`src/rtl/cp0_unit_if.sv`:
```
// Controller <-> CP0 bus: MTC0/MFC0 access, exception strobes,
// device interrupt lines, and IntReq/EPC back to the controller.
interface cp0_unit_if;
  logic [4:0]  A1;
  logic [4:0]  A2;
  logic [31:0] DIn;
  logic [31:0] PC;
  logic [5:0]  HWInt;
  logic        We;
  logic        EPCWr;
  logic        EXLSet;
  logic        EXLClr;
  logic        IntReq;
  logic [31:0] EPC;
  logic [31:0] DOut;

  modport master (
    output A1, A2, DIn, PC, HWInt,
    output We, EPCWr, EXLSet, EXLClr,
    input  IntReq, EPC, DOut
  );

  modport slave (
    input  A1, A2, DIn, PC, HWInt,
    input  We, EPCWr, EXLSet, EXLClr,
    output IntReq, EPC, DOut
  );
endinterface

```
`src/rtl/cp0_unit.sv`:
```
// Coprocessor 0: SR, Cause, EPC, PRId, Count/Compare
// and the interrupt request sampled by the controller.
module cp0_unit (
  input logic       clk,
  input logic       reset,
  cp0_unit_if.slave bus
);
  localparam logic [31:0] PRID = 32'h0000_4D50;

  localparam logic [4:0] A_COUNT = 5'd9;
  localparam logic [4:0] A_CMP   = 5'd11;
  localparam logic [4:0] A_SR    = 5'd12;
  localparam logic [4:0] A_CAUSE = 5'd13;
  localparam logic [4:0] A_EPC   = 5'd14;
  localparam logic [4:0] A_PRID  = 5'd15;

  logic [5:0]  im;
  logic        exl;
  logic        ie;
  logic [5:0]  ip;
  logic        ti;
  logic [31:0] epc;
  logic [31:0] count;
  logic [31:0] compare;

  logic        wr_sr;
  logic        wr_epc;
  logic        wr_count;
  logic        wr_cmp;
  logic [31:0] cnt_nxt;
  logic [5:0]  ip_eff;
  logic [31:0] sr_rd;
  logic [31:0] cause_rd;
  logic [31:0] dout;

  assign wr_sr    = bus.We && (bus.A2 == A_SR);
  assign wr_epc   = bus.We && (bus.A2 == A_EPC);
  assign wr_count = bus.We && (bus.A2 == A_COUNT);
  assign wr_cmp   = bus.We && (bus.A2 == A_CMP);

  assign cnt_nxt = wr_count ? bus.DIn
                            : count + 32'd1;

  // Timer pending folds into the top IP bit.
  assign ip_eff = {ip[5] | ti, ip[4:0]};

  assign sr_rd    = {16'b0, im, 8'b0, exl, ie};
  assign cause_rd = {16'b0, ip_eff, 10'b0};

  always_ff @(posedge clk or negedge reset) begin
    if (!reset) begin
      im  <= '0;
      exl <= 1'b0;
      ie  <= 1'b0;
    end else begin
      if (wr_sr) begin
        im <= bus.DIn[15:10];
        ie <= bus.DIn[0];
      end
      if (bus.EXLSet)
        exl <= 1'b1;
      else if (bus.EXLClr)
        exl <= 1'b0;
      else if (wr_sr)
        exl <= bus.DIn[1];
    end
  end

  always_ff @(posedge clk or negedge reset) begin
    if (!reset) begin
      ip <= '0;
    end else begin
      ip <= bus.HWInt;
    end
  end

  always_ff @(posedge clk or negedge reset) begin
    if (!reset) begin
      epc <= '0;
    end else if (bus.EPCWr) begin
      epc <= bus.PC & ~32'd3;
    end else if (wr_epc) begin
      epc <= bus.DIn & ~32'd3;
    end
  end

  always_ff @(posedge clk or negedge reset) begin
    if (!reset) begin
      count   <= '0;
      compare <= 32'hFFFF_FFFF;
      ti      <= 1'b0;
    end else begin
      count <= cnt_nxt;
      if (wr_cmp)
        compare <= bus.DIn;
      // A Compare write wins over a same-cycle match.
      if (wr_cmp)
        ti <= 1'b0;
      else if (cnt_nxt == compare)
        ti <= 1'b1;
    end
  end

  always_comb begin
    dout = '0;
    unique case (1'b1)
      (bus.A1 == A_COUNT): dout = count;
      (bus.A1 == A_CMP):   dout = compare;
      (bus.A1 == A_SR):    dout = sr_rd;
      (bus.A1 == A_CAUSE): dout = cause_rd;
      (bus.A1 == A_EPC):   dout = epc;
      (bus.A1 == A_PRID):  dout = PRID;
      default:             dout = '0;
    endcase
  end

  assign bus.DOut   = dout;
  assign bus.EPC    = epc;
  assign bus.IntReq = (|(ip_eff & im)) & ie & ~exl;
endmodule

```
`src/flat_wrapper.sv`:
```
// flat-port wrapper written by rule: the top's interface ports become plain ports
module cp0_unit_flat 
  (clk, reset, bus_A1, bus_A2, bus_DIn, bus_PC, bus_HWInt, bus_We, bus_EPCWr, bus_EXLSet, bus_EXLClr, bus_IntReq, bus_EPC, bus_DOut);
  cp0_unit_if bus_i ();
  input logic clk;
  input logic reset;
  input wire logic [$bits(bus_i.A1)-1:0] bus_A1;
  input wire logic [$bits(bus_i.A2)-1:0] bus_A2;
  input wire logic [$bits(bus_i.DIn)-1:0] bus_DIn;
  input wire logic [$bits(bus_i.PC)-1:0] bus_PC;
  input wire logic [$bits(bus_i.HWInt)-1:0] bus_HWInt;
  input wire logic [$bits(bus_i.We)-1:0] bus_We;
  input wire logic [$bits(bus_i.EPCWr)-1:0] bus_EPCWr;
  input wire logic [$bits(bus_i.EXLSet)-1:0] bus_EXLSet;
  input wire logic [$bits(bus_i.EXLClr)-1:0] bus_EXLClr;
  output wire logic [$bits(bus_i.IntReq)-1:0] bus_IntReq;
  output wire logic [$bits(bus_i.EPC)-1:0] bus_EPC;
  output wire logic [$bits(bus_i.DOut)-1:0] bus_DOut;
  assign bus_i.A1 = bus_A1;
  assign bus_i.A2 = bus_A2;
  assign bus_i.DIn = bus_DIn;
  assign bus_i.PC = bus_PC;
  assign bus_i.HWInt = bus_HWInt;
  assign bus_i.We = bus_We;
  assign bus_i.EPCWr = bus_EPCWr;
  assign bus_i.EXLSet = bus_EXLSet;
  assign bus_i.EXLClr = bus_EXLClr;
  assign bus_IntReq = bus_i.IntReq;
  assign bus_EPC = bus_i.EPC;
  assign bus_DOut = bus_i.DOut;
  cp0_unit u_core (.clk(clk), .reset(reset), .bus(bus_i));
endmodule
```
`config.mk`:
```
export PLATFORM = ihp-sg13g2
export DESIGN_NAME = cp0_unit_flat
export DESIGN_NICKNAME = d
export VERILOG_FILES = /design/src/rtl/cp0_unit_if.sv /design/src/rtl/cp0_unit.sv /design/src/flat_wrapper.sv
export SDC_FILE = /design/constraint.sdc
export NUM_CORES = 1
export LEC_CHECK = 0
export CORE_MARGIN = 24
export CORE_UTILIZATION = 64
export DETAILED_ROUTE_END_ITERATION = 12
export DONT_BUFFER_PORTS = 1
export PLACE_DENSITY = 0.85
export SYNTH_ARGS = -nofsm -noshare
export SYNTH_HDL_FRONTEND = slang
export SYNTH_SLANG_ARGS = --single-unit
```
`constraint.sdc`:
```
create_clock -name clk -period 2 [get_ports clk]
set_input_delay 0.3 -clock clk [delete_from_list [all_inputs] [get_ports clk]]
set_output_delay 0.3 -clock clk [all_outputs]
set_load 0.01 [all_outputs]
```
==> flow_summary.yaml, run 1 <==
run_status:
  outcome: "finished, violations left"
  violations: "fanout limit"
job:
  cap_viol_max_count: 0
final_layout:
  post_route_cells_drive_above_1_share_pct: 4.88
  sequential_cell_area_mm2: 0.00534
  n_fill_cell: 958
  multi_input_gate_area_mm2: 0.00707
  area_growth_syn_to_layout_pct: 4.16
  diodes: 0
  final_area_mm2: 0.0142
  finish.net_count: 1048
worst_hold_path:
  hold_crit_path_type: "in2reg"
synthesis:
  seq_area_frac_synth_pct: 39.1
  postSynthRegisterBits: 109
  netlist_area_mm2: 0.0137
  distinct_cell_type_count_after_synthesis: 38
  synth_top_cell_area_share_pct: 39.1
  synthCells: 938
  synthesis.area_per_instance_um2: 14.6
  synth_top_cells_by_area: "dfrbpq_1 39%, o21ai_1 7.6%, nand2_1 6.4%"
  ys.warnings.count: 1
  netlist.top_cell.by_area: "dfrbpq_1"
drt:
  wl_per_cell_um: 33.6
  firstDrtPassIters: 5
  detail_route.iter0.violations: 592
  antenna_left: 0
  total_vias_in_the_final_route: 6878
  number_of_drc_violations_after_detailed_routing: 0
  postRouteWirelength_um: 32400
  avgViaCountPerCell: 7.14
critical_path:
  timing_worst_setup_path_type: "reg2reg"
  cpMostUsedCell: "nand4_1"
  worst-path-max-fanout: 7
  path_cells: "nand4_1 -> buf_2 -> nor3_2 -> nand4_1 -> a21oi_1 -> or4_1 -> nand4_1 -> or4_1 -> o21ai_1"
  largest_incremental_delay_on_the_critical_path_ps: 300
  critical_path.top_delay_family: "simple AND/OR/NAND/NOR gates"
  worst_ep_required_time_ps: 2170
  critPathBufInv: 1
  worstSetupStartpointType: "register"
  worst_path_max_delay_cell: "nand4_1"
  arrival_time_at_the_worst_endpoint_ps: 2080
  cp-end-kind: "register"
die:
  design.portCount: 151
  die_h_um: 194
  die_x_um: 194
  die_area_mm2: 0.0377
  nWellTaps: 0
  rows: 38
  coreArea_mm2: 0.0210
  initial_core_util_pct: 65.2
timing:
  max_freq_mhz: 525
  hold_viol_final: 0
  drv_fanout: 1
  final_max_slew_viol_count: 0
  worst-slew-pin-transition_ps: 416
  final_min_period_over_clock_period_pct: 95.3
  post-route-min-period_ps: 1910
  timing.final.setup_violations: 0
  timing.clock.skew_ps: 5.44
  relSlewSlack_pct: 83.4
global_route:
  grt_first_pass_wirelength_um: 48700
  grt_usage_pct: 11.6
  grt-ovfl-total: 0
  grt_start_max_net_pins: 110
  grt_pass1_vias: 6705
  initial_antenna_violation_count: 0
cts:
  tritoncts.num_buffers: 17
  path_clk_slew_ps: 30
  clkLatencyLatePin_ps: 300
  cts_tree: "built"
  cts_htree_levels: 4
  numClockSinks: 109
  clock_tree.buffer_depth: 2
  cts_root_buf: "buf_8"
place:
  place.gp.congestion: 0.611
  placed_cell_area_mm2: 0.0132
  port-buffer-count: 0
  place.detailed.hpwl_um: 24400
power:
  p_per_area_mw_per_mm2: 482
  total_leakage_power_nw: 517
  ir_worst_vdd_v: 0.00941
  total_power_mw: 6.86
## layout make-up
cell class | count | area share [%]
inverter | 33 | 1.26
tie | 2 | 0.102
sequential | 109 | 37.5
clock inverter | 3 | 0.115
clock buffer | 17 | 5.27
multi-input combinational | 697 | 49.7
timing repair buffer | 102 | 6.03
## layer usage
metal / up-vias / GRT usage (%) / wire length, µm
Metal1: 3346 / - / -
Metal4: 9 / 0.180 / 1690
Metal5: - / 0 / 94
Metal2: 3221 / 27.3 / 14900
Metal3: 302 / 19.6 / 15600
## final timing paths
| path | from | to | slack, ps | cells after the start |
|---|---|---|---|---|
| worst max-delay path | u_core.count[23] | u_core.ti | 90 | 9 |
| worst min-delay path | bus_DIn[12] | u_core.compare[12] | 80 | 1 |
| worst max register to register | u_core.count[23] | u_core.ti | 90 | 9 |
| worst min register to register | u_core.ie | u_core.ie | 290 | 2 |
| max in group asynchronous | reset | u_core.bus.EPC[26] | 1810 | 0 |
| min in group asynchronous | reset | u_core.ie | 120 | 0 |
## flip-flops by register name (all words and copies together), names as in the netlist
register / count
u_core.ip: 6
u_core.ti: 1
u_core.count: 32
u_core.exl: 1
u_core.compare: 32
u_core.bus.EPC: 30
u_core.im: 6
u_core.ie: 1
## placed cells by master (no fill, tap or decap), types with 2 or more instances in the layout
master	netlist	routed
xnor2_1	27	27
nor2_1	32	32
a221oi_1	13	13
inv_1	33	36
buf_4	8	4
and2_2	1	2
nor3_1	16	16
a22oi_1	10	10
nand2b_1	60	60
a21o_1	19	19
buf_8	16	2
or3_1	3	3
buf_2	5	10
nand3_1	20	20
or4_2	2	3
and2_1	39	38
nor4_2	5	6
nor2b_1	11	11
nand3b_1	6	6
or4_1	9	8
buf_16	1	16
nand2_1	120	120
buf_1	68	81
a21oi_1	69	69
mux2_1	33	33
or2_1	9	9
dlygate4sd3_1	0	6
o21ai_1	114	114
nor4_1	23	22
nand4_1	25	25
and4_1	6	6
tielo	1	2
dfrbpq_1	109	109
xor2_1	15	15
and3_1	6	6
## synth_stat cells (all sizes together)
library cell	instances
o21ai	114
tielo	1
nor2b	11
nor3	17
xnor2	27
buf	98
nand2	120
nand4	25
xor2	15
mux2	33
nand2b	60
a22oi	10
or2	9
or4	11
or3	4
and2	40
nand3	20
nor4	28
and3	7
nand3b	6
and4	6
a21o	19
nor2	32
a221oi	13
dfrbpq	109
a21oi	70
inv	33
## kinds of logic (layout without fill, tap and decap cells)
kind of cell           Yosys count  in the layout  synth area share [%]
multiplexers                    33             33                  4.38
flip-flops                     109            109                  39.1
XOR/XNOR                        42             42                  4.46
AND/OR/NAND/NOR                396            396                  26.6
AO/OA/AOI/OAI                  226            226                  16.2
other                            1              2                0.0531
buffers and inverters          131            155                  9.20
## power breakdown
group / internal [mW] / switching [mW] / total [mW]
clock network: 1.20 / 0.635 / 1.84
registers: 3.44 / 0.328 / 3.76
logic: 0.594 / 0.664 / 1.26
## repair_timing
item / CTS / global route
setup endpoints to repair: 0 / 1
hold buffers: 6 / 0
hold endpoints to repair: 6 / 0
resized for setup: 0 / 3
setup buffers: 0 / 14
## per-stage QoR
step                      setup TNS (ps)  util (%)  hold WS [ps]  instances  setup slack (ps)
after global placement                 0      63.2           282        923               147
final                                  0      67.9          79.8        963              93.9
after CTS                              0      67.3          57.5        949              71.5
after detailed placement               0      63.2           296        923              65.4
after floorplan                        0         -           270        939               347
after global routing               -17.5      67.9          54.2        963             -17.5
No activity file was read; power rests on OpenSTA's default activity.
==> run 2, diff against run 1 <==
--- a/config.mk
+++ b/config.mk
@@ -6,10 +6,10 @@
 export NUM_CORES = 1
 export LEC_CHECK = 0
 export CORE_MARGIN = 24
-export CORE_UTILIZATION = 64
+export CORE_UTILIZATION = 69
 export DETAILED_ROUTE_END_ITERATION = 12
 export DONT_BUFFER_PORTS = 1
-export PLACE_DENSITY = 0.85
+export PLACE_DENSITY = 0.91
 export SYNTH_ARGS = -nofsm -noshare
 export SYNTH_HDL_FRONTEND = slang
 export SYNTH_SLANG_ARGS = --single-unit
==> constraint.sdc (replaced) <==
create_clock -name clk -period 2.21 [get_ports clk]
set_input_delay 0.3315 -clock clk [delete_from_list [all_inputs] [get_ports clk]]
set_output_delay 0.3315 -clock clk [all_outputs]
set_load 0.01 [all_outputs]
==> run 2 against run 1 <==
The flow still finishes with violations (fanout limit). Die area shrank 5.5%. Hold slack worse by 24 ps. Register-to-register slack improved by 70 ps. Cell count fell by 2.9%. First-iteration DRC count is 0.51% higher. Clock power is 9.8% lower. Sequential share of layout area grew 0.83 points. Design area down 2.2%. Non-clock buffer count fell by 28. Flip-flop and latch count unchanged. Critical path type unchanged.
==> flow_summary.yaml, run 2 (synthesized netlist as in run 1, its figures left out) <==
place:
  place.detailed.hpwl_um: 23900
  placedCellCount: 913
  place.gp.congestion: 0.601
  placed_cell_area_mm2: 0.0131
  port-buffer-count: 0
cts:
  numClockSinks: 109
  cts_tree: "built"
  path_clk_slew_ps: 30
  clock_tree.buffer_depth: 2
  cts_htree_levels: 4
  clkLatencyLatePin_ps: 310
  cts_root_buf: "buf_8"
  tritoncts.num_buffers: 17
  cts_hold_buf: 0
global_route:
  initial_antenna_violation_count: 0
  grt-ovfl-total: 0
  grt_start_max_net_pins: 110
  grt_pass1_vias: 6480
  grt_first_pass_wirelength_um: 48100
  grt_usage_pct: 11.9
final_layout:
  finish.net_count: 1020
  n_fill_cell: 792
  final_area_mm2: 0.0139
  most-common-layout-cells: "120 x nand2_1, 114 x o21ai_1, 109 x dfrbpq_1"
  filler_free_cell_count_of_the_finished_design: 935
  final_core_util_pct: 72.7
  post_route_cells_drive_above_1_share_pct: 3.74
  diodes: 0
  leading_cell_type_in_the_layout_fill_and_taps_excluded: "nand2_1"
  area_growth_syn_to_layout_pct: 1.90
drt:
  postRouteWirelength_um: 32200
  number_of_drc_violations_after_detailed_routing: 0
  avgViaCountPerCell: 7.42
  wl_per_cell_um: 34.4
  detail_route.iter0.violations: 595
  antenna_left: 0
  firstDrtPassIters: 4
  total_vias_in_the_final_route: 6935
critical_path:
  r2r_cells: 10
  arrival_time_at_the_worst_endpoint_ps: 2210
  r2r_start: "u_core.count[12]"
  worst_r2r_endpoint: "u_core.ti"
  worstSetupStartpointType: "register"
  worst-r2r-setup-slack_ps: 160
  worst-path-max-fanout: 8
  worst_ep_required_time_ps: 2370
  worst_path_max_delay_cell: "nand4_1"
  timing_worst_setup_path_type: "reg2reg"
  path_cells: "nand4_1 -> buf_1 -> or4_1 -> buf_1 -> nor4_1 -> nor4_1 -> or4_1 -> a21oi_2 -> nand4_1 -> o21ai_1"
  cp-end-kind: "register"
  largest_incremental_delay_on_the_critical_path_ps: 260
power:
  ir_worst_vdd_v: 0.00917
  total_leakage_power_nw: 425
  p_per_area_mw_per_mm2: 442
die:
  coreArea_mm2: 0.0191
  design.portCount: 151
  initial_core_util_pct: 71.4
  nWellTaps: 0
  die_h_um: 189
  rows: 36
  die_area_mm2: 0.0356
  die_x_um: 189
worst_hold_path:
  holdPathEnd: "u_core.ip[4]"
  hold_crit_path_type: "in2reg"
  min-delay-start: "bus_HWInt[4]"
  worstHoldPathCells: 0
timing:
  relSlewSlack_pct: 81.7
  timing.final.setup_violations: 0
  final_max_slew_viol_count: 0
  worst-slew-pin-transition_ps: 460
  final_min_period_over_clock_period_pct: 92.7
  post-route-min-period_ps: 2050
  hold_viol_final: 0
  drv_fanout: 1
  timing.clock.skew_ps: 15.8
  max_freq_mhz: 488
  fin_worst_hold_slack_ps: 55.4
run_status:
  violations: "fanout limit"
  outcome: "finished, violations left"
job:
  cap_viol_max_count: 0
run 2: worst max-delay path by stage:
stage	start	slack (ps)	end
4_1_cts	u_core.count[8]	180	u_core.ti
2_1_floorplan	u_core.count[4]	560	u_core.ti
5_1_grt	u_core.count[8]	-6	u_core.ti
3_5_place_dp	u_core.count[3]	190	u_core.ti
3_3_place_gp	u_core.count[3]	270	u_core.ti
6_report	u_core.count[12]	160	u_core.ti
run 2: metrics by stage:
step                power, mW  setup slack (ps)  TNS [ps]
floorplan                4.38               557         0
global placement         4.40               272         0
detailed placement       4.45               193         0
CTS                      6.13               177         0
global route             6.38             -5.68     -5.68
finish                   6.16               161         0
run 2: worst max-delay path, delay by kind of cell, from the launching register on:
family / cells / cell delay [ps]
AOI/OAI and AO/OA: 2 / 210
buffers and inverters: 2 / 310
DFF: 1 / 230
and+or+nand+nor: 6 / 1150
run 2: routing by layer:
metal	wire length, µm	global-route usage, %	vias up
Metal2	14400	28.2	3244
Metal4	2180	0.422	10
Metal1	-	-	3292
Metal5	64	0	-
Metal3	15500	20.0	389
run 2: what timing repair did:
action                     4_1_cts  5_1_grt
setup buffers                    0        2
setup endpoints to repair        0        1
resized for setup                0        1
run 2: where the power goes:
group	internal [mW]	total (mW)	switching, mW
Sequential	3.11	3.42	0.311
Clock	1.09	1.66	0.570
Combinational	0.517	1.08	0.562
run 2: final cells by class:
class | instances | area [µm²] | share of cell area [%]
Tie cell | 2 | 14.5 | 0.104
Timing Repair Buffer | 74 | 557 | 4.00
Clock buffer | 17 | 749 | 5.38
Sequential cell | 109 | 5340 | 38.4
Inverter | 33 | 180 | 1.29
Multi-Input combinational cell | 697 | 7070 | 50.7
Clock inverter | 3 | 16.3 | 0.117
==> run 3, diff against run 2 <==
--- a/config.mk
+++ b/config.mk
@@ -5,6 +5,7 @@
 export SDC_FILE = /design/constraint.sdc
 export NUM_CORES = 1
 export LEC_CHECK = 0
+export CORE_ASPECT_RATIO = 0.75
 export CORE_MARGIN = 24
 export CORE_UTILIZATION = 69
 export DETAILED_ROUTE_END_ITERATION = 12
==> constraint.sdc (replaced) <==
create_clock -name clk -period 2.21 [get_ports clk]
set_input_delay 0.442 -clock clk [delete_from_list [all_inputs] [get_ports clk]]
set_output_delay 0.442 -clock clk [all_outputs]
set_load 0.01 [all_outputs]
==> run 3 against run 2 <==
Sequential share of layout area fell by 0.20 points. Register-to-register slack got worse by 40 ps. Non-clock buffer count rose by 6. Cell count rose by 0.64%. Total power rose by 1.8%. Combinational power rose by 5%. Largest cell class unchanged. The flow still finishes with violations (fanout limit). Hold slack improved by 110 ps. Utilization rose by 0.88 points. Clock skew fell by 12 ps. Critical endpoint unchanged. Sequential power barely moved. Clock power rose by 2%.
==> flow_summary.yaml, run 3 (synthesized netlist as in run 1, its figures left out) <==
run_status:
  outcome: "finished, violations left"
  violations: "fanout limit"
cts:
  cts_root_buf: "buf_8"
  cts_tree: "built"
  clock_tree.buffer_depth: 2
  tritoncts.num_buffers: 17
  cts_htree_levels: 4
  numClockSinks: 109
  clkLatencyLatePin_ps: 300
  path_clk_slew_ps: 30
global_route:
  grt_first_pass_wirelength_um: 53100
  grt_start_max_net_pins: 110
  initial_antenna_violation_count: 0
  grt_pass1_vias: 6935
  grt_usage_pct: 13.1
  grt-ovfl-total: 0
drt:
  firstDrtPassIters: 5
  number_of_drc_violations_after_detailed_routing: 0
  detail_route.iter0.violations: 928
  total_vias_in_the_final_route: 7509
  postRouteWirelength_um: 35900
  wl_per_cell_um: 38.1
  avgViaCountPerCell: 7.98
  antenna_left: 0
timing:
  setup_total_negative_slack_ps: 0
  timing.clock.skew_ps: 4.26
  final_max_slew_viol_count: 0
  rsz0062_at_grt: "no"
  timing.final.setup_violations: 0
  worst-slew-pin-transition_ps: 447
  max_freq_mhz: 479
  post-route-min-period_ps: 2090
  final_min_period_over_clock_period_pct: 94.5
  hold_viol_final: 0
  drv_fanout: 1
  relSlewSlack_pct: 82.2
final_layout:
  leading_cell_type_in_the_layout_fill_and_taps_excluded: "nand2_1"
  finish.net_count: 1026
  post_route_cells_drive_above_1_share_pct: 4.57
  n_fill_cell: 745
  filler_free_cell_count_of_the_finished_design: 941
  most-common-layout-cells: "120 x nand2_1, 114 x o21ai_1, 109 x dfrbpq_1"
  area_growth_syn_to_layout_pct: 2.44
  diodes: 0
  final_core_util_pct: 73.6
critical_path:
  timing_worst_setup_path_type: "reg2reg"
  path_cells: "nand4_1 -> buf_1 -> or4_1 -> buf_1 -> nor4_1 -> nor4_1 -> or4_1 -> a21oi_2 -> nand4_1 -> o21ai_1"
  arrival_time_at_the_worst_endpoint_ps: 2260
  cp-end-kind: "register"
  worst-path-max-fanout: 6
  worst_ep_required_time_ps: 2380
  worstSetupStartpointType: "register"
  largest_incremental_delay_on_the_critical_path_ps: 280
  worst_path_max_delay_cell: "or4_1"
power:
  power.combinational.fraction_pct: 18.0
  total_leakage_power_nw: 423
  p_per_area_mw_per_mm2: 448
  ir_worst_vdd_v: 0.00435
  power_frac_clock_pct: 27.1
  p_seq_share_pct: 54.9
  switching_share_pct: 24.8
  cell_internal_pwr_mw: 4.71
  netSwitchingPower_mw: 1.56
die:
  die_area_mm2: 0.0358
  nWellTaps: 0
  die_x_um: 210
  coreArea_mm2: 0.0190
  rows: 31
  design.portCount: 151
  initial_core_util_pct: 71.9
  die_h_um: 170
job:
  cap_viol_max_count: 0
place:
  port-buffer-count: 0
  place.detailed.hpwl_um: 26800
  place.gp.congestion: 0.612
  placedCellCount: 920
worst_hold_path:
  hold_crit_path_type: "in2reg"
==> run 3: metal layers <==
metal	routed length, µm	vias to the layer above	global-route usage, %
Metal5	100	-	0
Metal4	3460	22	0.733
Metal3	17100	693	22.0
Metal2	15200	3489	30.9
Metal1	-	3305	-
==> run 3: worst max-delay path: cells and delay by family, from the launching register on <==
| family | cells | cell delay, ps |
|---|---|---|
| AO/OA/AOI/OAI | 2 | 190 |
| buffers and inverters | 2 | 340 |
| flip-flops | 1 | 250 |
| AND/OR/NAND/NOR | 6 | 1180 |
==> run 3: power by group through the flow <==
stage          logic [mW]  registers (mW)  clock network (mW)
5_1_grt              1.21            3.48                1.76
2_1_floorplan        1.12            3.26                   0
6_report             1.13            3.45                1.70
3_5_place_dp         1.06            3.44                   0
4_1_cts              1.09            3.43                1.70
3_3_place_gp        0.987            3.41                   0
==> run 3: through the flow <==
step	setup slack, ps	hold slack, ps	power [mW]	instance area, µm²
CTS	74.9	149	6.22	14000
global route	10.3	131	6.45	14000
global placement	242	280	4.40	13200
floorplan	425	270	4.38	13700
finish	121	169	6.27	14000
detailed placement	140	289	4.49	13200
==> run 3: timing repair <==
action,4_1_cts,5_1_grt
hold buffers,0,0
endpoints found under the setup margin,0,1
setup buffers,0,1
gates resized for setup,0,3
==> run 3: final timing paths <==
path                       cells past startpoint  slack, ps            endpoint       startpoint
setup reg to reg                              10        120           u_core.ti  u_core.count[8]
min in group asynchronous                      0        260   u_core.compare[1]            reset
hold / removal                                 0        170        u_core.ip[0]     bus_HWInt[0]
hold reg to reg                                2        300           u_core.ie        u_core.ie
setup / recovery                              10        120           u_core.ti  u_core.count[8]
max in group asynchronous                      0       1850  u_core.bus.EPC[20]            reset
==> run 3: final cells by class <==
cell class | count | area [µm²] | area share (%)
Multi-Input combinational cell | 697 | 7080 | 50.6
Tie cell | 2 | 14.5 | 0.104
Sequential cell | 109 | 5340 | 38.2
Clock inverter | 3 | 16.3 | 0.117
Timing Repair Buffer | 80 | 617 | 4.41
Inverter | 33 | 180 | 1.28
Clock buffer | 17 | 749 | 5.35
